[src/rtl/axis_frame_buffer.sv]
// ---------------------------------------------------------------------------
// axis_frame_buffer
//
// Store-and-forward AXI-stream frame buffer placed in front of the sorter.
// A complete input frame is captured into an internal register array and
// only then replayed, so the sorter always sees a whole frame of at most
// 2^ADDRESS words in contiguous beats. Frames longer than the buffer are
// truncated to DEPTH words and flagged with a one-cycle overflow pulse.
//
// Optional build macro:
//   AXIS_FB_DROP_OVERSIZE_EN - when defined, an oversize frame is dropped
//                              entirely instead of being truncated; overflow
//                              still pulses and frame_len is left unchanged.
//
// Ports:
//   clk        system clock, rising edge
//   reset      asynchronous, active-high reset
//   tdata      input stream data (WIDTH bits)
//   tvalid     input beat valid
//   tlast      last beat of input frame
//   tready     block can accept an input beat
//   odata      output stream data (WIDTH bits)
//   ovalid     output beat valid
//   olast      last beat of output frame
//   oready     downstream accepts the output beat
//   frame_len  length of the frame held/draining (ADDRESS+1 bits, 1..DEPTH)
//   overflow   one-cycle pulse when an oversize frame is detected
// ---------------------------------------------------------------------------
module axis_frame_buffer #(
  parameter int WIDTH   = 16,
  parameter int ADDRESS = 4
) (
  input  logic               clk,
  input  logic               reset,
  input  logic [WIDTH-1:0]   tdata,
  input  logic               tvalid,
  input  logic               tlast,
  output logic               tready,
  output logic [WIDTH-1:0]   odata,
  output logic               ovalid,
  output logic               olast,
  input  logic               oready,
  output logic [ADDRESS:0]   frame_len,
  output logic               overflow
);

  localparam int DEPTH = 1 << ADDRESS;
  localparam logic [ADDRESS:0] CNT_ONE   = (ADDRESS+1)'(1);
  localparam logic [ADDRESS:0] CNT_FULL  = (ADDRESS+1)'(DEPTH);
  localparam logic [ADDRESS:0] CNT_LASTW = (ADDRESS+1)'(DEPTH-1);

  typedef enum logic [1:0] {
    FILL    = 2'd0,
    DISCARD = 2'd1,
    DRAIN   = 2'd2
  } state_t;

  state_t             state, state_nxt;
  logic [ADDRESS:0]   wr_cnt, wr_cnt_nxt;
  logic [ADDRESS:0]   rd_cnt, rd_cnt_nxt;
  logic [ADDRESS:0]   len, len_nxt;
  logic [ADDRESS:0]   len_m1;
  logic               overflow_nxt;
  logic               mem_we;
  logic               tready_c;
  logic               ovalid_c;
  logic [WIDTH-1:0]   rd_word;

  // Data storage: deliberately not reset, only the control path is.
  logic [WIDTH-1:0]   mem [DEPTH];

  assign len_m1  = len - CNT_ONE;
  assign rd_word = mem[rd_cnt[ADDRESS-1:0]];

  // --- control state registers ---------------------------------------------
  always_ff @(posedge clk or posedge reset) begin
    if (reset) begin
      state    <= FILL;
      wr_cnt   <= '0;
      rd_cnt   <= '0;
      len      <= '0;
      overflow <= 1'b0;
    end else begin
      state    <= state_nxt;
      wr_cnt   <= wr_cnt_nxt;
      rd_cnt   <= rd_cnt_nxt;
      len      <= len_nxt;
      overflow <= overflow_nxt;
    end
  end

  // --- buffer write port ---------------------------------------------------
  always_ff @(posedge clk) begin
    if (mem_we) begin
      mem[wr_cnt[ADDRESS-1:0]] <= tdata;
    end
  end

  // --- next-state and stream handshake logic --------------------------------
  always_comb begin
    state_nxt    = state;
    wr_cnt_nxt   = wr_cnt;
    rd_cnt_nxt   = rd_cnt;
    len_nxt      = len;
    overflow_nxt = 1'b0;
    mem_we       = 1'b0;
    tready_c     = 1'b0;
    ovalid_c     = 1'b0;

    case (state)
      FILL: begin
        tready_c = 1'b1;
        if (tvalid) begin
          mem_we     = 1'b1;
          wr_cnt_nxt = wr_cnt + CNT_ONE;
          if (tlast) begin
            // tlast on the DEPTH-th word lands here: a legal full frame.
            len_nxt   = wr_cnt + CNT_ONE;
            state_nxt = DRAIN;
          end else if (wr_cnt == CNT_LASTW) begin
            // Buffer is full and the frame keeps going: flag and discard
            // the rest. wr_cnt parks at DEPTH; it is never used to write
            // from DISCARD, so it cannot wrap onto stored words.
`ifndef AXIS_FB_DROP_OVERSIZE_EN
            len_nxt      = CNT_FULL;
`endif
            overflow_nxt = 1'b1;
            state_nxt    = DISCARD;
          end
        end
      end

      DISCARD: begin
        tready_c = 1'b1;
        if (tvalid && tlast) begin
`ifdef AXIS_FB_DROP_OVERSIZE_EN
          wr_cnt_nxt = '0;
          rd_cnt_nxt = '0;
          state_nxt  = FILL;
`else
          state_nxt  = DRAIN;
`endif
        end
      end

      DRAIN: begin
        ovalid_c = 1'b1;
        if (oready) begin
          if (rd_cnt == len_m1) begin
            rd_cnt_nxt = '0;
            wr_cnt_nxt = '0;
            state_nxt  = FILL;
          end else begin
            rd_cnt_nxt = rd_cnt + CNT_ONE;
          end
        end
      end

      default: begin
        state_nxt = FILL;
      end
    endcase
  end

  // Outputs are decoded from registered state only, so they hold steady
  // while oready is low. tready is also gated by reset itself so the block
  // refuses beats for the whole time reset is asserted.
  assign tready    = tready_c & ~reset;
  assign ovalid    = ovalid_c;
  assign olast     = ovalid_c & (rd_cnt == len_m1);
  assign odata     = ovalid_c ? rd_word : '0;
  assign frame_len = len;

endmodule

[config.mk]
export PLATFORM = ihp-sg13g2
export DESIGN_NAME = axis_frame_buffer
export DESIGN_NICKNAME = d
export VERILOG_FILES = /design/src/rtl/axis_frame_buffer.sv
export SDC_FILE = /design/constraint.sdc
export NUM_CORES = 1
export LEC_CHECK = 0
export BUFFER_PORTS_ARGS = -buffer_cell sg13g2_buf_2
export CORE_MARGIN = 18
export CORE_UTILIZATION = 45
export DETAILED_ROUTE_END_ITERATION = 8
export PLACE_DENSITY = 0.73
export SYNTH_ARGS = -nofsm -noshare
export SYNTH_HDL_FRONTEND = slang
export SYNTH_SLANG_ARGS = --single-unit
[constraint.sdc]
create_clock -name clk -period 1.65 [get_ports clk]
set_clock_uncertainty 0.15 [all_clocks]
set_input_delay 0.33 -clock clk [delete_from_list [all_inputs] [get_ports clk]]
set_output_delay 0.33 -clock clk [all_outputs]
set_load 0.1 [all_outputs]
[ihp-sg13g2_excerpts/config.mk]
# Excerpt of ihp-sg13g2/config.mk
# A value set with ?= is a default, which the design's own settings replace.
export DONT_USE_CELLS += \
sg13g2_lgcp_1 \
sg13g2_sighold \
sg13g2_slgcp_1 \
sg13g2_dfrbp_2
export CORE_MARGIN ?= 17.5
export PLACE_DENSITY ?= 0.65
export MIN_ROUTING_LAYER    ?= Metal2
export MAX_ROUTING_LAYER    ?= Metal5
[ihp-sg13g2_excerpts/tech.lef]
# Excerpt of ihp-sg13g2/lef/sg13g2_tech.lef
LAYER Metal1
  TYPE ROUTING ;
  DIRECTION HORIZONTAL ;
  PITCH 0.42 ;
  WIDTH 0.16 ;
END Metal1
LAYER Metal2
  TYPE ROUTING ;
  DIRECTION VERTICAL ;
  PITCH 0.48 ;
  WIDTH 0.20 ;
END Metal2
LAYER Metal3
  TYPE ROUTING ;
  DIRECTION HORIZONTAL ;
  PITCH 0.42 ;
  WIDTH 0.20 ;
END Metal3
LAYER Metal4
  TYPE ROUTING ;
  DIRECTION VERTICAL ;
  PITCH 0.48 ;
  WIDTH 0.20 ;
END Metal4
LAYER Metal5
  TYPE ROUTING ;
  DIRECTION HORIZONTAL ;
  PITCH 0.42 ;
  WIDTH 0.20 ;
END Metal5
# Excerpt of ihp-sg13g2/lef/sg13g2_stdcell.lef
SITE CoreSite
  CLASS CORE ;
  SIZE 0.48 BY 3.78 ;
END CoreSite
[ihp-sg13g2_excerpts/setRC.tcl]
# Excerpt of ihp-sg13g2/setRC.tcl
# kohm/um and pF/um, for estimates until the routed wires are extracted.
set_layer_rc -layer Metal2 -resistance 2.53519E-03 -capacitance 1.69121E-04
set_layer_rc -layer Metal3 -resistance 1.54329E-03 -capacitance 1.82832E-04
set_layer_rc -layer Metal4 -resistance 6.31424E-04 -capacitance 1.66454E-04
set_layer_rc -layer Metal5 -resistance 6.84051E-04 -capacitance 8.57431E-05
set_wire_rc -signal -resistance 2.07259E-03 -capacitance 1.73072E-04
set_wire_rc -clock -resistance 2.48603E-03 -capacitance 1.44812E-04
[ihp-sg13g2_excerpts/cells.lib]
/* Parts of the Liberty data used for synthesis and timing (excerpt, values as in the source). It
   holds, for a selection of cell families, the type with the most instances after synthesis (run
   1). Some cells of the worst setup path after synthesis (run 1) are included. Delay tables are
   given for some arcs of that path, cut to the rows and columns near its slews and loads.
   Everything else is left out. */
/* ihp-sg13g2/lib/sg13g2_stdcell_typ_1p20V_25C.lib */
library (sg13g2_stdcell_typ_1p20V_25C) {
  delay_model : table_lookup;
  capacitive_load_unit (1,pf);
  leakage_power_unit : "1pW";
  time_unit : "1ns";
  voltage_unit : "1V";
  input_threshold_pct_fall : 50;
  input_threshold_pct_rise : 50;
  nom_temperature : 25;
  nom_voltage : 1.2;
  output_threshold_pct_fall : 50;
  output_threshold_pct_rise : 50;
  slew_lower_threshold_pct_fall : 20;
  slew_lower_threshold_pct_rise : 20;
  slew_upper_threshold_pct_fall : 80;
  slew_upper_threshold_pct_rise : 80;
  operating_conditions (sg13g2_stdcell_typ_1p20V_25C) {
    process : 1;
    temperature : 25;
    voltage : 1.2;
  }
  lu_table_template (TIMING_DELAY_7x7ds1) {
    variable_1 : input_net_transition;
    variable_2 : total_output_net_capacitance;
  }
  cell (sg13g2_buf_1) {
    area : 7.2576;
    pin (X) {
      direction : "output";
      function : "A";
      max_capacitance : 0.3;
      timing () {
        related_pin : "A";
        timing_sense : positive_unate;
        timing_type : combinational;
        cell_fall (TIMING_DELAY_7x7ds1) {
          index_1 ("0.0966, 0.174, 0.3294");
          index_2 ("0.0234, 0.039");
          values ( \
            "0.142136, 0.177085", \
            "0.163464, 0.198522", \
            "0.194589, 0.229552" \
          );
        }
      }
    }
    pin (A) {
      direction : "input";
      capacitance : 0.00226339;
    }
  }
  cell (sg13g2_dfrbpq_1) {
    area : 48.9888;
    cell_leakage_power : 510.516;
    pin (Q) {
      direction : "output";
      function : "IQ";
      max_capacitance : 0.3;
      timing () {
        related_pin : "CLK";
        timing_sense : non_unate;
        timing_type : rising_edge;
        cell_rise (TIMING_DELAY_7x7ds1) {
          index_1 ("0.0186, 0.0966");
          index_2 ("0.001, 0.0234");
          values ( \
            "0.156312, 0.221556", \
            "0.193883, 0.259702" \
          );
        }
      }
    }
    pin (CLK) {
      direction : "input";
      capacitance : 0.00276968;
    }
    pin (D) {
      direction : "input";
      capacitance : 0.00141962;
    }
    pin (RESET_B) {
      direction : "input";
      capacitance : 0.00508666;
    }
    ff (IQ,IQN) {
      clear : "RESET_B'";
      clocked_on : "CLK";
      next_state : "D";
    }
  }
  cell (sg13g2_mux2_1) {
    area : 18.144;
    cell_leakage_power : 246.339;
    pin (X) {
      direction : "output";
      function : "(!S*A0)+(S*A1)";
      max_capacitance : 0.3;
    }
    pin (A0) {
      direction : "input";
      capacitance : 0.00278055;
    }
    pin (A1) {
      direction : "input";
      capacitance : 0.00288461;
    }
    pin (S) {
      direction : "input";
      capacitance : 0.00505031;
    }
  }
  cell (sg13g2_nand2_1) {
    area : 7.2576;
    cell_leakage_power : 81.2456;
    pin (Y) {
      direction : "output";
      function : "!(A*B)";
      max_capacitance : 0.3;
      timing () {
        related_pin : "B";
        timing_sense : negative_unate;
        timing_type : combinational;
        cell_fall (TIMING_DELAY_7x7ds1) {
          index_1 ("0.3294, 0.6408");
          index_2 ("0.001, 0.0234, 0.039");
          values ( \
            "0.0923331, 0.247586, 0.323694", \
            "0.116725, 0.327295, 0.421046" \
          );
        }
      }
    }
    pin (A) {
      direction : "input";
      capacitance : 0.00288593;
    }
    pin (B) {
      direction : "input";
      capacitance : 0.00297812;
    }
  }
  cell (sg13g2_nor2b_1) {
    area : 9.072;
    pin (Y) {
      direction : "output";
      function : "!(A+!B_N)";
      max_capacitance : 0.3;
      timing () {
        related_pin : "B_N";
        timing_sense : positive_unate;
        timing_type : combinational;
        cell_rise (TIMING_DELAY_7x7ds1) {
          index_1 ("0.0186, 0.0966");
          index_2 ("0.001, 0.0234, 0.039");
          values ( \
            "0.0718906, 0.203199, 0.292994", \
            "0.105429, 0.236985, 0.327056" \
          );
        }
      }
    }
    pin (A) {
      direction : "input";
      capacitance : 0.00292348;
    }
    pin (B_N) {
      direction : "input";
      capacitance : 0.00226593;
    }
  }
  cell (sg13g2_o21ai_1) {
    area : 9.072;
    pin (Y) {
      direction : "output";
      function : "!((A1+A2)*B1)";
      max_capacitance : 0.3;
      timing () {
        related_pin : "A1";
        timing_sense : negative_unate;
        timing_type : combinational;
        cell_rise (TIMING_DELAY_7x7ds1) {
          index_1 ("0.0966, 0.174");
          index_2 ("0.0648, 0.108");
          values ( \
            "0.540956, 0.837477", \
            "0.569293, 0.86581" \
          );
        }
      }
    }
    pin (A1) {
      direction : "input";
      capacitance : 0.00337155;
    }
    pin (A2) {
      direction : "input";
      capacitance : 0.0033406;
    }
    pin (B1) {
      direction : "input";
      capacitance : 0.00320963;
    }
  }
}
* Word-level counts from Yosys, hierarchy flattened *
Memories as Yosys holds them, arrays and structs flattened.
Cells that the tools add are included.

storage, ports and cells
  bits in read-only memories = 0
  memories kept = 1
  register bits after elaboration = 18
  bits in latches = 0
  bits in writable memories = 256
  output and inout port bits = 25
  word-level logic and storage cells = 55
  input bits = 21

memories
  name  words  bits a word  rd ports  clocked after Yosys merged registers in  write ports  RTL line  text
  mem   16     16           1         0                                        1            70        logic [WIDTH-1:0] mem [DEPTH];

operators by class
  shift-type cells = 0
  divide/modulo/power cells = 0
  magnitude comparators = 0
  add/subtract/negate cells = 3
  multiply operators = 0
  bitwise logic cells = 3
  reduce and logical (&&, ||, !) cells = 9
  equality and inequality tests = 9
  muxes and demuxes = 25

operators by type and width
  cell                   count
  $mux W5                6
  $mux W16               1
  $mux W2                6
  $add A5 B1 Y5 const B  2
  $mux W1                10
  $pmux W5 S2            1
  $ne A2 B2 Y1 const B   4
  $pmux W2 S3            1
  $eq A5 B4 Y1 const B   1
  $eq A5 B5 Y1           1
  $reduce_and A5 Y1      1
  $sub A5 B1 Y5 const B  1
  $reduce_and A4 Y1      1
  $reduce_bool A2 Y1     2
  $ne A3 B3 Y1 const B   1
  $reduce_and A3 Y1      1
  $and A1 B1 Y1          2
  $eq A2 B1 Y1 const B   1
  $eq A2 B2 Y1 const B   1
  $logic_not A2 Y1       1
  $reduce_and A2 Y1      1
  $reduce_or A2 Y1       1
  $logic_and A1 B1 Y1    1
  $not A1 Y1             1

* Depth between registers and ports, before layout *
Gate-level depths: netlist (run 1).

  word-level depth = 5
  gate-level depth with buffers = 9
  mapped depth without buffers = 5

* Worst setup path after synthesis (run 1) *
No wires, ideal clock.

  path kind = register -> output
  start = register state[1]
  end = output odata[10]
  stages on the path, launching flop included = 7
  data arrival time = 1.955 ns
  path buffers = 3
  path slack = -0.785 ns
  required time = 1.170 ns
  path through = dfrbpq_1 buf_8 nor2b_1 buf_1 nand2_1 buf_1 o21ai_1

on the way
  word-level cells in the longest chain between the ends = 3

RTL lines
  what                      RTL line  text
  start: declaration        58        state_t state, state_nxt;
  start signal: assignment  84        state <= state_nxt;
  $eq A2 B2 Y1              110       case (state)
  $mux W1                   110
  net ovalid                40        output logic ovalid,
  $mux W16                  171       assign odata = ovalid_c ? rd_word : '0;
  end: declaration          39        output logic [WIDTH-1:0] odata,

The timed path passes the listed nets, and every way through them passes these cells.

* Worst setup path in the final report (run 1) *
  start = register rd_cnt[2]
  end = output odata[11]

on the way
  word-level cells in the longest chain between the ends = 2

RTL lines
  what                      RTL line  text
  start: declaration        60        logic [ADDRESS:0] rd_cnt, rd_cnt_nxt;
  start signal: assignment  86        rd_cnt <= rd_cnt_nxt;
  $mem_v2 Z16 W16           -
  $mux W16                  171

No other way between the ends.

* Use of the excerpt's cells after synthesis (run 1) *
cells by type
  cell              count  area (um^2)
  dfrbpq_1          274    13422.9
  mux2_1            267    4844.4
  nand2_1           41     297.6
  buf_1             34     246.8
  o21ai_1           29     263.1
  nor2b_1           20     181.4
  other types (30)  243    4635.7
  all cells         908    23891.9

* Worst setup path after synthesis (run 1), arc by arc *
No wires, ideal clock.

launch
  path kind = register -> output
  launch clock arrival = 0.0000 ns

arcs
  cell      timing arc  transitions  input slew (ns)  load capacitance (pF)  cell delay (ns)
  dfrbpq_1  CLK->Q      rise->rise   0.0000           0.0087                 0.1698
  buf_8     A->X        rise->rise   0.0467           0.0199                 0.0769
  nor2b_1   B_N->Y      rise->rise   0.0248           0.0023                 0.0821
  buf_1     A->X        rise->rise   0.0448           0.1139                 0.3788
  nand2_1   B->Y        rise->fall   0.4690           0.0219                 0.2713
  buf_1     A->X        fall->fall   0.1938           0.0328                 0.1885
  o21ai_1   A1->Y       fall->rise   0.1095           0.1000                 0.7873

end of the path
  data arrival time = 1.9548 ns
  required time = 1.1700 ns
  path slack = -0.7848 ns

==> results of run 1 <==
## worst min-delay path by stage
stage / depth (start not counted) / start / end / slack [ns]
5_1_grt: 2 / tdata[6] / mem[1][6] / 0.04
4_1_cts: 2 / tdata[6] / mem[1][6] / 0.06
6_report: 2 / tdata[3] / mem[6][3] / 0.08
3_3_place_gp: 2 / frame_len[1] / frame_len[1] / 0.15
2_1_floorplan: 1 / wr_cnt[4] / overflow / 0.15
3_5_place_dp: 2 / frame_len[1] / frame_len[1] / 0.15
## metal layers
metal,track usage [%],up-vias,wire [µm]
Metal1,-,4125,-
Metal2,18.61,3648,22450
Metal3,12.56,80,19090
Metal4,0,4,318
Metal5,0,-,11
## registers in the layout, indices dropped and copies added (netlist names)
signal	count
rd_cnt	5
wr_cnt	5
mem	256
state	2
frame_len	5
overflow	1
## cell usage after synthesis (2+ instances only)
cell type and number:
or2_1 3, nor3_2 3, mux2_1 267, nor4_1 4
mux4_1 64, a221oi_1 3, xor2_1 3, dfrbpq_1 274
nor2b_2 3, nor2b_1 20, o21ai_1 29, nand3_1 8
nor3_1 6, nand4_1 4, a22oi_1 3, nor2_1 12
inv_1 11, buf_4 28, mux2_2 7, and2_1 5
buf_8 13, dlygate4sd2_1 9, xnor2_1 6, buf_1 34
buf_2 18, a21oi_1 20, nor2_2 2, nand2_1 41
## per-stage QoR
step,utilization (%),power (mW),setup TNS (ns)
2_1_floorplan,-,15.10,-4.242
3_3_place_gp,52.21,16.56,-0.03294
3_5_place_dp,52.23,16.66,-0.2031
4_1_cts,56.75,22.81,-4.768
5_1_grt,57.40,23.68,-5.871
6_report,57.40,22.99,-4.129
## layout make-up
class,count,area share (%)
inverters,12,0.2243
multi-input cells,518,30.81
repair buffers,215,10.95
flip-flops and latches,274,44.88
clock buffers,50,6.922
tie cells,256,6.207
## timing repair
| item | CTS | global route |
|---|---|---|
| resized for setup | 28 | 32 |
| setup endpoints to repair | 17 | 34 |
| pin swaps | 7 | 18 |
| setup buffers | 2 | 11 |
## kinds of logic (layout without fill, tap and decap cells)
group | Yosys count | in the layout | synth area share (%)
other cells | 1 | 256 | 0.03038
buf+inv | 115 | 277 | 5.718
mux | 338 | 338 | 31.07
flops | 274 | 274 | 56.18
compound gates | 56 | 56 | 2.232
xor+xnor | 9 | 9 | 0.5468
simple gates | 115 | 115 | 4.222
## power by group through the flow
| stage | clock network [mW] | registers [mW] | logic, mW |
|---|---|---|---|
| floorplan | 0 | 11.3 | 3.82 |
| global placement | 0 | 11.3 | 5.23 |
| detailed placement | 0 | 11.4 | 5.29 |
| CTS | 6.01 | 11.3 | 5.51 |
| global route | 6.26 | 11.4 | 6.01 |
| finish | 5.98 | 11.3 | 5.71 |
## worst reg2reg max path, stage delays in order, from the launching register on
cell and delay, ns:
dfrbpq_2 0.21, buf_8 0.10, buf_16 0.07, buf_16 0.06, xor2_1 0.12, buf_1 0.09
buf_1 0.07, nand4_1 0.14, a221oi_1 0.18, buf_1 0.17, o21ai_1 0.08
## cells in the final DEF (no fill, tap or decap), types with 5 or more instances in the layout
cell type  Yosys  layout
a21oi_1       20       9
nor2_1        12      12
tiehi          1     256
buf_2         18      67
mux2_2         7       7
nand2_1       41      37
nand3_1        8       8
mux2_1       267     267
buf_4         28      16
nand2_2        1       5
buf_1         34      84
dfrbpq_2       0       7
nor2b_2        3      15
xnor2_1        6       6
mux4_1        64      64
a21oi_2        0      11
buf_8         13      25
inv_1         11      11
nor2b_1       20       8
dfrbpq_1     274     267
buf_16         1      73
o21ai_1       29      29
nor3_1         6       5
==> metrics.md, run 1 <==
| Metric | Value |
|---|---|
| Status | finished with violations |
| Violated checks | setup timing |
| Fill count | 2514 |
| I/O Buffers | 45 |
| Clock root buffer | buf_8 |
| Reg power frac | 49.1% |
| Via count | 7857 |
| Most used cell, CP | buf_16 |
| Clock latency on the worst-skew pair | 0.30 ns |
| Slowest CP cell | dfrbpq_2 |
| Hold-fix buffer count after cts | 0 |
| Critical Path Source | rd_cnt[2] |
| DRT iter0 DRCs | 273 |
| Fmax | 0.5195 GHz |
| Max-Cap Viols | 0 |
| Final worst slack | -0.2750 ns |
| Syn avg cell area | 26.31 µm² |
| CTS H-tree lvls | 3 |
| Num CTS Buffers | 44 |
| Number of global-route vias before repair | 8412 |
| Core Area | 52150 µm² |
| Final std cells w/o fill | 1325 |
| IO Count | 46 |
| Comb power frac | 24.8% |
| # rows | 60 |
| Clk pin slew, worst setup/hold paths | 0.03 ns |
| R2r worst-path depth | 10 |
| Hold Path Class | in -> reg |
| CTS tree | built |
| Switch Pwr | 4.884 mW |
| Post-Place Worst Slack | -0.03328 ns |
| #FFs+latches synth | 274 |
| Remaining DRCs | 0 |
| Clock sink count | 274 |
| Detailed Place HPWL | 30780 µm |
| Total congestion overflow | 0 |
| Period utilization | 116.7% |
| Reg-to-reg endpoint | wr_cnt[0] |
| Diodes inserted | 0 |
| Critical path class | reg -> out |
| Peak VDD IR | 15320 µV |
| Crit path buf inv count | 4 |
| Post-Layout Inst Area | 29930 µm² |
| Initial antenna violation count | 0 |
| Post-Synthesis Cells | 908 |
| GP Congestion | 0.4654 |
| Clock Power Share | 26.0% |
| First-pass GRT wire length | 63220 µm |
| Die area | 70980 µm² |
| Largest net degree at the start of global routing | 9 |
| RSZ-0062 raised after global routing | yes |
| Top post-synthesis cells by area | dfrbpq_1, mux2_1, mux4_1 |
| Worst R2R Setup Slack | 0.07 ns |
| Nets | 1342 |
| Critical-path maximum fanout | 2 |
| ANT nets after route | 0 |
| Hold Violations, Final | 0 |
| Avg WL per Cell | 31.60 µm |
| N_taps | 0 |
| Synth unique cells | 36 |
| Critical path depth in cells | 8 |
| Worst setup endpoint | odata[11] |
| Critical-path cell list | buf_8 > buf_16 > mux4_1 > nor2b_2 > a21oi_2 > o21ai_1 > buf_2 > buf_16 |
| WHS | 0.08265 ns |
| Main flop type after synthesis | dfrbpq_1 |
| Multi-input gate area | 9223 µm² |
| Area grow syn2layout | 25.29% |
| Post-synth top area share | 56.18% |
| Max Slew Vio Count | 0 |
| First-pass DRT Iterations | 4 |
| Via density | 5.930 |
| Max-fanout violation count | 0 |
| Sw Ratio | 21.24% |
| Cell family with most CP delay | buffers and inverters |
| Initial Utilization | 45.82% |
| Startpoint Class | register |
| Synth warn | 1 |
| Setup violators final | 17 |
| RR Startpoint | rd_cnt[2] |
| Internal power | 18.10 mW |
| Total Routing Usage GR | 7.638% |
| Worst Path Arrival | 1.44 ns |
| CTS Buffer Depth | 3 |
| Register area | 13440 µm² |
| Required @ worst endpoint | 1.17 ns |
| Minimum clock period | 1.925 ns |
| Critical Path Max Stage Delay | 0.21 ns |
| Pwr dens | 768.0 nW/µm² |
| P_leak | 1642 nW |
| DRT Wirelength | 41880 µm |
| Synthesized area | 23890 µm² |
| Die width | 266.4 µm |
| Share of layout cells above drive strength 1 | 17.74% |
| Placed cells | 1262 |
| Largest area contributor in the netlist | dfrbpq_1 |
| Seq/Total Area, Yosys | 56.18% |
| Crit. End Element | primary output |
| Least-Margin Pin Slew | 0.3449 ns |
| Placed Area | 27240 µm² |
| Die Y | 266.4 µm |
| Slew HR | 86.25% |
No activity file was read; power rests on OpenSTA's default activity.
==> run 2: changes to the inputs <==
--- a/constraint.sdc
+++ b/constraint.sdc
@@ -3,3 +3,3 @@
 set_input_delay 0.33 -clock clk [delete_from_list [all_inputs] [get_ports clk]]
 set_output_delay 0.33 -clock clk [all_outputs]
-set_load 0.1 [all_outputs]
+set_load 0.01 [all_outputs]
==> metrics.md, run 2 (synthesis gave the netlist of run 1 again) <==
| Metric | Value |
|---|---|
| Status | finished with violations |
| Violated checks | setup timing |
| Die width | 266.4 µm |
| Multi-input gate area | 9212 µm² |
| Clock latency on the worst-skew pair | 0.31 ns |
| I/O Buffers | 45 |
| Most frequent cells in the layout | dfrbpq_1, mux2_1, tiehi, buf_1, buf_2 |
| Diodes inserted | 0 |
| Reg-to-reg endpoint | wr_cnt[0] |
| CTS tree | built |
| Required @ worst endpoint | 1.17 ns |
| Avg WL per Cell | 31.07 µm |
| Setup violators final | 17 |
| Global route hottest layer | Metal2 |
| Area grow syn2layout | 21.54% |
| Worst R2R Setup Slack | 0.10 ns |
| ANT nets after route | 0 |
| Initial Utilization | 45.82% |
| Via density | 5.902 |
| First-pass GRT wire length | 62760 µm |
| Period utilization | 114.2% |
| RR Startpoint | rd_cnt[2] |
| Initial antenna violation count | 0 |
| Share of layout cells above drive strength 1 | 16.25% |
| Slew HR | 89.27% |
| Max Slew Vio Count | 0 |
| Die Y | 266.4 µm |
| Nets | 1328 |
| Least-Margin Pin Slew | 0.2692 ns |
| Final core utilization | 55.69% |
| Most common cell after layout, fill and taps aside | dfrbpq_1 |
| Crit. End Element | primary output |
| Hold Crit Start | tlast |
| DRT Wirelength | 40730 µm |
| Critical path class | reg -> out |
| CTS Buffer Depth | 3 |
| Critical-path maximum fanout | 7 |
| IO Count | 46 |
| Core Area | 52150 µm² |
| Final worst slack | -0.2343 ns |
| Number of cells on the worst hold path | 2 |
| Metal3 Use GR | 12.58% |
| Startpoint Class | register |
| Hold-fix buffer count after cts | 0 |
| Peak VDD IR | 8595 µV |
| WHS | 0.07136 ns |
| Critical Path Max Stage Delay | 0.23 ns |
| # rows | 60 |
| Slowest CP cell | dfrbpq_2 |
| Pwr dens | 758.1 nW/µm² |
| Crit path buf inv count | 3 |
| Hold Violations, Final | 0 |
| Hold Path Class | in -> reg |
| P_leak | 1669 nW |
| Max-Cap Viols | 0 |
| Register area | 13430 µm² |
| Die area | 70980 µm² |
| Fmax | 0.5307 GHz |
| CTS H-tree lvls | 3 |
| Total congestion overflow | 0 |
| Clock sink count | 274 |
| Number of global-route vias before repair | 8626 |
| Fill count | 2560 |
| Total Routing Usage GR | 7.501% |
| Clock root buffer | buf_8 |
| Via count | 7738 |
| Metal4 usage | 0% |
| Minimum clock period | 1.884 ns |
| First-pass DRT Iterations | 4 |
| R2r worst-path depth | 9 |
| GRT Metal2 Usage | 17.96% |
| Num CTS Buffers | 44 |
| Max-fanout violation count | 0 |
| Clk pin slew, worst setup/hold paths | 0.03 ns |
| Cell family with most CP delay | buffers and inverters |
| Hold Path Sink | overflow |
| Max reg flops | 256 |
| N_taps | 0 |
| RSZ-0062 raised after global routing | yes |
| Detailed Place HPWL | 30070 µm |
| Remaining DRCs | 0 |
| Critical-path cell list | buf_16 > buf_4 > mux4_1 > nor2b_2 > a21oi_1 > o21ai_1 > buf_2 |
| GP Congestion | 0.4643 |
| DRT iter0 DRCs | 280 |
| Largest net degree at the start of global routing | 9 |
| Worst Path Arrival | 1.40 ns |
run 2: worst max-delay path by stage:
stage	cells past startpoint	startpoint	slack [ns]	to
2_1_floorplan	6	rd_cnt[2]	0.19	odata[13]
3_3_place_gp	7	rd_cnt[2]	-0.03	odata[8]
3_5_place_dp	7	rd_cnt[2]	-0.05	odata[8]
4_1_cts	7	rd_cnt[2]	-0.27	odata[7]
5_1_grt	7	rd_cnt[2]	-0.34	odata[7]
6_report	7	rd_cnt[2]	-0.23	odata[7]
run 2: where the power goes:
group          total, mW  switching (mW)  internal [mW]
combinational       4.76            1.85           2.91
clock               5.97            1.97           3.99
sequential          11.3           0.516           10.8
total               22.0            4.34           17.7
run 2: cell type report:
class,instances,area share [%]
Sequential cell,274,46.24
Timing Repair Buffer,201,8.267
Clock buffer,50,7.136
Multi-Input combinational cell,518,31.72
Inverter,12,0.2312
Tie cell,256,6.398
run 2: timing repair:
action / 4_1_cts / 5_1_grt
endpoints found under the hold margin: 0 / 0
pin swaps: 9 / 11
gates resized for setup: 34 / 28
endpoints found under the setup margin: 17 / 23
setup buffers: 5 / 9
run 2: metrics by stage:
| stage | instances | setup WS (ns) | total power [mW] | TNS [ns] | cell area (µm²) |
|---|---|---|---|---|---|
| 5_1_grt | 1311 | -0.3364 | 22.70 | -4.972 | 29040 |
| 3_5_place_dp | 1248 | -0.05073 | 15.70 | -0.1415 | 26390 |
| 6_report | 1311 | -0.2343 | 22.01 | -3.016 | 29040 |
| 2_1_floorplan | 1163 | 0.1915 | 14.48 | 0 | 25740 |
| 4_1_cts | 1303 | -0.2741 | 21.91 | -3.673 | 28780 |
| 3_3_place_gp | 1248 | -0.03276 | 15.62 | -0.03276 | 26390 |
run 2: metal layers:
metal | wire (µm) | vias up
Metal3 | 18860 | 51
Metal2 | 21500 | 3589
Metal5 | 0 | -
Metal4 | 373 | 0
Metal1 | - | 4098
==> run 3: changes to the inputs <==
CORE_UTILIZATION = 52   (was 45)
HOLD_SLACK_MARGIN = 0.05   (was default)
PLACE_DENSITY = 0.81   (was 0.73)
==> metrics.md, run 3 (synthesis gave the netlist of run 1 again) <==
| Metric | Value |
|---|---|
| Status | finished with violations |
| Violated checks | setup timing |
| Most common cell after layout, fill and taps aside | dfrbpq_1 |
| First-pass GRT wire length | 64160 µm |
| Post-Layout Inst Area | 29140 µm² |
| Final worst slack | -0.2299 ns |
| R2r worst-path depth | 11 |
| # rows | 56 |
| Crit. End Element | primary output |
| Clock sink count | 274 |
| GP Congestion | 0.4544 |
| Setup violators final | 17 |
| Nets | 1335 |
| CTS Buffer Depth | 3 |
| Worst Path Arrival | 1.40 ns |
| N_taps | 0 |
| ANT nets after route | 0 |
| Max-Cap Viols | 0 |
| Max reg flops | 256 |
| Core Area | 45320 µm² |
| Via density | 5.921 |
| Critical-path maximum fanout | 8 |
| Hold Path Class | in -> reg |
| WHS | 0.09297 ns |
| Worst R2R Setup Slack | 0.04 ns |
| Critical-path cell list | buf_1 > buf_8 > buf_16 > buf_16 > mux4_1 > mux2_1 > nand2_2 > o21ai_1 > buf_2 |
| RSZ-0062 raised after global routing | yes |
| Placed cells | 1252 |
| WL Metal2 | 22880 µm |
| Area grow syn2layout | 21.95% |
| Slowest CP cell | mux4_1 |
| CTS tree | built |
| Most used cell, CP | buf_16 |
| IO Count | 46 |
| Post-Place Worst Slack | -0.04172 ns |
| Cell family with most CP delay | buffers and inverters |
| Initial antenna violation count | 0 |
| Clk pin slew, worst setup/hold paths | 0.03 ns |
| Die Y | 250.4 µm |
| Max-fanout violation count | 0 |
| Minimum clock period | 1.880 ns |
| DRT Wirelength | 42190 µm |
| Critical Path Max Stage Delay | 0.23 ns |
| Initial Utilization | 52.72% |
| Clock root buffer | buf_8 |
| Num CTS Buffers | 44 |
| DRT iter0 DRCs | 391 |
| Number of global-route vias before repair | 8532 |
| Hold Path Sink | mem[15][9] |
| Peak VDD IR | 8451 µV |
| Via count | 7804 |
| Critical Path Source | rd_cnt[2] |
| Crit path buf inv count | 5 |
| Die width | 250.4 µm |
| Final core utilization | 64.30% |
| P_leak | 1252 nW |
| Diodes inserted | 0 |
| CTS H-tree lvls | 3 |
| Total Routing Usage GR | 8.944% |
| Fill count | 1970 |
| I/O Buffers | 45 |
| Pwr dens | 757.1 nW/µm² |
| Clock latency on the worst-skew pair | 0.31 ns |
| Critical path class | reg -> out |
| Placed Area | 26300 µm² |
| Die area | 62680 µm² |
| Remaining DRCs | 0 |
| Share of layout cells above drive strength 1 | 16.39% |
| Number of cells on the worst hold path | 2 |
| Max Slew Vio Count | 0 |
| RR Startpoint | rd_cnt[2] |
| Final std cells w/o fill | 1318 |
| Avg WL per Cell | 32.01 µm |
| Hold Violations, Final | 0 |
| Most frequent cells in the layout | dfrbpq_1, mux2_1, tiehi, buf_1, buf_2 |
| Required @ worst endpoint | 1.17 ns |
| Least-Margin Pin Slew | 0.2977 ns |
| First-pass DRT Iterations | 4 |
| Total congestion overflow | 0 |
| Startpoint Class | register |
| Period utilization | 113.9% |
| Reg-to-reg endpoint | wr_cnt[1] |
| Fmax | 0.5320 GHz |
| Metal4 Wirelength | 554 µm |
| Pwr Total | 22.06 mW |
| Slew HR | 88.13% |
| Hold Crit Start | tdata[9] |
| Fin Setup TNS | -3.270 ns |
| Largest net degree at the start of global routing | 9 |
| Routed wl Metal3 | 18740 µm |
| Detailed Place HPWL | 30660 µm |
run 3: worst max-delay path by stage:
stage	endpoint	slack (ns)	cells after the start
2_1_floorplan	odata[13]	0.19	6
3_3_place_gp	odata[2]	-0.02	7
3_5_place_dp	odata[2]	-0.04	7
4_1_cts	odata[7]	-0.26	7
5_1_grt	odata[15]	-0.33	8
6_report	odata[9]	-0.23	9
run 3: routing by layer:
layer	track usage, %	share of wire [%]	vias to the layer above
Metal1	-	-	4121
Metal2	22.25	54	3589
Metal3	14.27	44	92
Metal4	0.05552	1.3	2
Metal5	0	0.036	-
run 3: report_power, final:
part           internal [mW]  switching (mW)  total [mW]
Sequential              10.8           0.524        11.3
Combinational           2.95            1.85        4.80
Clock                   3.99            1.97        5.97
Total                   17.7            4.34        22.1
run 3: what timing repair did:
action | 4_1_cts | 5_1_grt
endpoints found under the hold margin | 0 | 1
hold buffers | 0 | 1
pin swaps | 8 | 11
endpoints found under the setup margin | 17 | 17
gates resized for setup | 65 | 17
setup buffers | 12 | 5
run 3: area by class of cell:
cell class | instances | area, µm² | area share (%)
Clock buffer | 50 | 2072 | 7.111
Inverter | 12 | 67.13 | 0.2304
Multi-Input combinational cell | 518 | 9195 | 31.56
Sequential cell | 274 | 13430 | 46.09
Tie cell | 256 | 1858 | 6.376
Timing Repair Buffer | 208 | 2517 | 8.637
